## src/rtl/nes_clk_pkg.sv

```systemverilog
`default_nettype none
// ============================================================================
//  Module      : nes_clk_pkg
//  Description : Shared constants and helpers for the NES clock-enable
//                generator: default counter width, NES master-clock divide
//                ratios and the channel-select width helper.
//  Revision    : 1.0  initial release
// ============================================================================
package nes_clk_pkg;

    // Default divisor/counter width for clock-enable channels.
    localparam int NES_CNT_W = 8;

    // NES ratios expressed as divisors (period = divisor + 1 master clocks).
    localparam int MASTER_TO_CPU_DIV = 11;  // CPU runs at master / 12
    localparam int MASTER_TO_PPU_DIV = 3;   // PPU runs at master / 4

    // Width of the channel-select field; never narrower than one bit.
    function automatic int ch_w(input int num_ch);
        return (num_ch <= 1) ? 1 : $clog2(num_ch);
    endfunction

endpackage
`default_nettype wire

```

## src/rtl/clk_en_chan.sv

```systemverilog
`default_nettype none
// ============================================================================
//  Module      : clk_en_chan
//  Description : One clock-enable channel: programmable down-counter that
//                emits a one-cycle ce strobe every div+1 ticks and a square
//                wave that toggles on each strobe.
//  Ports       : clk, rst        - system clock, synchronous active-high reset
//                i_run           - global count enable
//                i_casc_src      - previous channel's ce (cascade qualifier)
//                i_resync        - realign request
//                i_we            - write strobe for i_div / i_casc
//                i_div, i_casc   - new divisor and cascade bit
//                o_ce, o_sq      - registered strobe and square wave
//  Revision    : 1.0  initial release
// ============================================================================
module clk_en_chan
    import nes_clk_pkg::*;
#(
    parameter int               CNT_W   = NES_CNT_W,
    parameter logic [CNT_W-1:0] RST_D   = '0,
    parameter bit               RST_C   = 1'b0,
    parameter bit               CASC_OK = 1'b0   // channel has a predecessor
) (
    input  logic             clk,
    input  logic             rst,
    input  logic             i_run,
    input  logic             i_casc_src,
    input  logic             i_resync,
    input  logic             i_we,
    input  logic [CNT_W-1:0] i_div,
    input  logic             i_casc,
    output logic             o_ce,
    output logic             o_sq
);

    logic [CNT_W-1:0] r_div_q;
    logic [CNT_W-1:0] w_div_d;
    logic [CNT_W-1:0] r_cnt_q;
    logic [CNT_W-1:0] w_cnt_d;
    logic             r_casc_q;
    logic             w_casc_d;
    logic             r_ce_q;
    logic             w_ce_d;
    logic             r_sq_q;
    logic             w_sq_d;
    logic             w_tick;

    always_comb begin
        w_div_d  = i_we ? i_div  : r_div_q;
        w_casc_d = i_we ? i_casc : r_casc_q;
        // The cascade bit of the first channel has no source and is ignored.
        w_tick   = i_run & ((CASC_OK & r_casc_q) ? i_casc_src : 1'b1);

        w_cnt_d  = r_cnt_q;
        w_ce_d   = 1'b0;
        w_sq_d   = r_sq_q;

        if (i_resync) begin
            // Load the divisor as it stands after this edge so that a write
            // landing together with the resync is honoured immediately.
            w_cnt_d = w_div_d;
            w_sq_d  = 1'b0;
        end else if (w_tick) begin
            if (r_cnt_q == '0) begin
                // A write on the reload edge starts the next period with the
                // new value; the period just ending used the old one.
                w_cnt_d = w_div_d;
                w_ce_d  = 1'b1;
                w_sq_d  = ~r_sq_q;
            end else begin
                w_cnt_d = r_cnt_q - CNT_W'(1);
            end
        end
    end

    always_ff @(posedge clk) begin
        if (rst) begin
            r_div_q  <= RST_D;
            r_casc_q <= RST_C;
            r_cnt_q  <= RST_D;
            r_ce_q   <= 1'b0;
            r_sq_q   <= 1'b0;
        end else begin
            r_div_q  <= w_div_d;
            r_casc_q <= w_casc_d;
            r_cnt_q  <= w_cnt_d;
            r_ce_q   <= w_ce_d;
            r_sq_q   <= w_sq_d;
        end
    end

    assign o_ce = r_ce_q;
    assign o_sq = r_sq_q;

endmodule
`default_nettype wire

```

## src/rtl/clk_en_gen.sv

```systemverilog
`default_nettype none
// ============================================================================
//  Module      : clk_en_gen
//  Description : NUM_CH independent, runtime-programmable clock-enable
//                channels with optional cascading and global realignment.
//  Ports       : clk, rst   - system clock, synchronous active-high reset
//                run        - global count enable
//                resync     - realign all channels
//                cfg_we     - configuration write strobe
//                cfg_ch     - target channel (writes beyond NUM_CH-1 ignored)
//                cfg_div    - new divisor (period = cfg_div + 1 ticks)
//                cfg_casc   - new cascade bit
//                ce, sq     - per-channel strobes and square waves
//  Revision    : 1.0  initial release
// ============================================================================
module clk_en_gen
    import nes_clk_pkg::*;
#(
    parameter int                      NUM_CH   = 4,
    parameter int                      CNT_W    = NES_CNT_W,
    parameter logic [NUM_CH*CNT_W-1:0] RST_DIV  = '0,
    parameter logic [NUM_CH-1:0]       RST_CASC = '0,
    localparam int                     CH_W     = ch_w(NUM_CH)
) (
    input  logic              clk,
    input  logic              rst,
    input  logic              run,
    input  logic              resync,
    input  logic              cfg_we,
    input  logic [CH_W-1:0]   cfg_ch,
    input  logic [CNT_W-1:0]  cfg_div,
    input  logic              cfg_casc,
    output logic [NUM_CH-1:0] ce,
    output logic [NUM_CH-1:0] sq
);

    for (genvar gi = 0; gi < NUM_CH; gi++) begin : g_ch
        localparam logic [CH_W-1:0] c_idx = CH_W'(gi);

        logic w_src;
        logic w_we;

        if (gi == 0) begin : g_head
            assign w_src = 1'b0;
        end else begin : g_link
            assign w_src = ce[gi-1];
        end

        // Out-of-range channel numbers match no index and are dropped here.
        assign w_we = cfg_we & (cfg_ch == c_idx);

        clk_en_chan #(
            .CNT_W   (CNT_W),
            .RST_D   (RST_DIV[gi*CNT_W +: CNT_W]),
            .RST_C   (RST_CASC[gi]),
            .CASC_OK (gi > 0)
        ) u_chan (
            .clk        (clk),
            .rst        (rst),
            .i_run      (run),
            .i_casc_src (w_src),
            .i_resync   (resync),
            .i_we       (w_we),
            .i_div      (cfg_div),
            .i_casc     (cfg_casc),
            .o_ce       (ce[gi]),
            .o_sq       (sq[gi])
        );
    end

endmodule
`default_nettype wire
```

## config.mk

```make
export PLATFORM = asap7
export DESIGN_NAME = clk_en_gen
export DESIGN_NICKNAME = d
export VERILOG_FILES = /design/src/rtl/nes_clk_pkg.sv /design/src/rtl/clk_en_chan.sv /design/src/rtl/clk_en_gen.sv
export SDC_FILE = /design/constraint.sdc
export NUM_CORES = 1
export LEC_CHECK = 0
export BUFFER_PORTS_ARGS = -buffer_cell BUFx2_ASAP7_75t_R
export CORE_MARGIN = 1.2
export CORE_UTILIZATION = 30
export CORNER = TC
export CTS_BUF_LIST = BUFx8_ASAP7_75t_R BUFx16f_ASAP7_75t_R
export DETAILED_ROUTE_END_ITERATION = 7
export PLACE_DENSITY_LB_ADDON = 0.12
export SLEW_MARGIN = 0
export SYNTH_ARGS = -nofsm -noshare
export SYNTH_HDL_FRONTEND = slang
export SYNTH_SLANG_ARGS = --single-unit
export TNS_END_PERCENT = 10
```

## constraint.sdc

```tcl
# times in ps, capacitances in fF
create_clock -name clk -period 320 [get_ports clk]
set_input_delay 16 -clock clk [delete_from_list [all_inputs] [get_ports clk]]
set_output_delay 16 -clock clk [all_outputs]
set_load 1 [all_outputs]
```

==> flow_summary.toml <==
[floorplanning]
ioPinCount = 24
die_w_um = 16.2
die_h_um = 16.2
initial_core_util_pct = 30.9
core-area_um2 = 186
dieArea_um2 = 264
rows = 50

[clock_network]
cts_resized = 0
cts_made_buffers = 9
hold_buffers = 3
cts_max_path_buffers = 2
clk_latency_ps = 54
cts_root_buf = "BUFx8"
cts_tree = "built"
clkTransAtPathRegs_ps = 17
h-tree-depth = 3
numClockSinks = 75
postCtsSetupBuffers = 0

[synth]
synth_area_per_cell_um2 = 0.126
seq_area_frac_synth_pct = 38.1
ys_ff_latch = 75
synth_fp_nets = 472
synthCells = 456
syn_area_um2 = 57.5
synth_cell_types = 32
yosysWarnings = 1

[timing]
fin_crit_sh_pct = 82.4
slew_headroom_pct = 60.5
setup_viol_count_final = 0
post-route-min-period_ps = 264
hold_viol = 0
drv_slew = 0
rsz0062_at_grt = "no"
tightest_slew_ps = 126
fin_setup_tns_ps = 0
setup_ws_ps = 56.3
skew_ps = 2.97
holdWs_ps = 3.81
fmax_mhz = 3790

[setup_path]
critPathLaunchType = "register"
cp.arrival_ps = 313
critical_path.max_fanout = 7
crit_type = "reg -> reg"
end_kind = "register"
cp.required_ps = 369

[layout]
multiInputGateArea_um2 = 30.1
fill_cells = 886
layout_commonest_cell = "DFFHQNx1"
final_cell_mix = "DFFHQNx1 (75), AO21x1 (43), INVx1 (42)"
ff_latch_area_um2 = 21.9
n_antenna_cell = 0
nets = 476
synthToLayoutAreaGrowth_pct = 7.66
drive_gt1_share_pct = 30.5

[grt]
grt_use_total_pct = 5.66
overflow = 0
grt_max_degree = 32
grt_pass1_wl_um = 1860
grt_pass1_vias = 3591

[route]
drc = 0
wl_per_cell_um = 2.10
routed_via_density = 6.87
wl_m3_um = 573
first_pass_iters = 6
drt_iter0_markers = 100
drt-total-wl_um = 1190
dr_wl_m4_um = 57
ant_nets = 0
wl_m2_um = 520
via_count = 3884

[placed_design]
dp_hpwl_um = 868
gp_congestion = 0.533
dp_slack_ps = 59.1
portBuffers = 23

[pwr]
ir_worst_vdd_mv = 3.15
p_leak_nw = 51.6
power_density_nw_per_um2 = 12500

[run]
maxCapViolCount = 0

[min_path]
min-delay-path-class = "in -> reg"

[run_status]
status = "finished, final reports clean"
synthesized netlist by cell type, drive strengths merged:
master / n / area share, %
DFFHQN: 75 / 38
AO21: 43 / 6.5
INV: 43 / 3.3
BUF: 41 / 6.3
NOR2: 31 / 4.7
AND2: 28 / 4.3
AND3: 24 / 3.7
AND4: 24 / 4.3
AOI21: 23 / 4.7
OA21: 21 / 3.7
NAND2: 19 / 3.0
OA211: 17 / 3.5
OR3: 13 / 2.0
OR2: 12 / 1.9
AO32: 11 / 2.2
AOI211: 7 / 2.1
OAI21: 6 / 1.2
XNOR2: 4 / 1.1
AO221: 3 / 0.76
AO22: 3 / 0.68
AND5: 2 / 0.41
AO33: 2 / 0.51
OR4: 2 / 0.36
NAND3: 1 / 0.28
OA31: 1 / 0.38
per-layer routing:
metal  vias to the layer above  GRT usage [%]  share of wire [%]
M1                        1590              -                  -
M7                           -              0                  0
M3                         134           10.9                 48
M6                           0              0                  0
M4                          30           1.83                4.8
M5                           0           1.80                3.0
M2                        2130           13.1                 44
through the flow:
| stage | area (um^2) | util, % | cells | power, mW |
|---|---|---|---|---|
| 2_1_floorplan | 57.5 | - | 456 | 0.523 |
| 3_3_place_gp | 59.2 | 31.8 | 546 | 0.541 |
| 3_5_place_dp | 59.2 | 31.8 | 546 | 0.541 |
| 4_1_cts | 61.9 | 33.3 | 565 | 0.781 |
| 5_1_grt | 61.9 | 33.3 | 565 | 0.800 |
| 6_report | 61.9 | 33.3 | 565 | 0.774 |
path summary, 6_finish.rpt:
kind | end | cells after the start | from | slack [ps]
setup / recovery | g_ch[1].u_chan.o_sq | 5 | g_ch[1].u_chan.r_cnt_q[0] | 56
hold / removal | g_ch[3].u_chan.r_div_q[4] | 4 | cfg_div[4] | 4
setup reg to reg | g_ch[1].u_chan.o_sq | 5 | g_ch[1].u_chan.r_cnt_q[0] | 56
hold reg to reg | g_ch[2].u_chan.r_div_q[0] | 2 | g_ch[2].u_chan.r_div_q[0] | 64
kinds of logic after synthesis:
family          count (synthesis)  share of synthesized area (%)
flops                          75                           38.1
xor+xnor                        4                           1.12
buf+inv                        84                           9.61
simple gates                  156                           24.9
compound gates                137                           26.3
worst max-delay path, stage by stage, from the launching register on:
cell      delay (ps)
DFFHQNx1          65
AND4x2            55
AND3x2            40
AND4x2            42
XNOR2x2           37
AND2x2            19
area by class of cell:
cell class                      instances  share of cell area, %
Multi-Input combinational cell        297                   48.6
Sequential cell                        75                   35.3
Tap cell                              100                   4.71
Timing Repair Buffer                   34                   4.29
Clock buffer                           11                   3.35
Inverter                               43                   3.06
Clock inverter                          5                  0.636
registers in the layout, indices dropped and copies added (netlist names):
name / cells
g_ch.u_chan.r_casc_q: 3
g_ch.u_chan.o_ce: 4
g_ch.u_chan.r_cnt_q: 32
g_ch.u_chan.o_sq: 4
g_ch.u_chan.r_div_q: 32
power breakdown:
group	switching, mW	internal (mW)
sequential	0.0175	0.314
clock	0.109	0.134
combinational	0.103	0.0970
total	0.229	0.545
(Power assumes the default switching activity.)
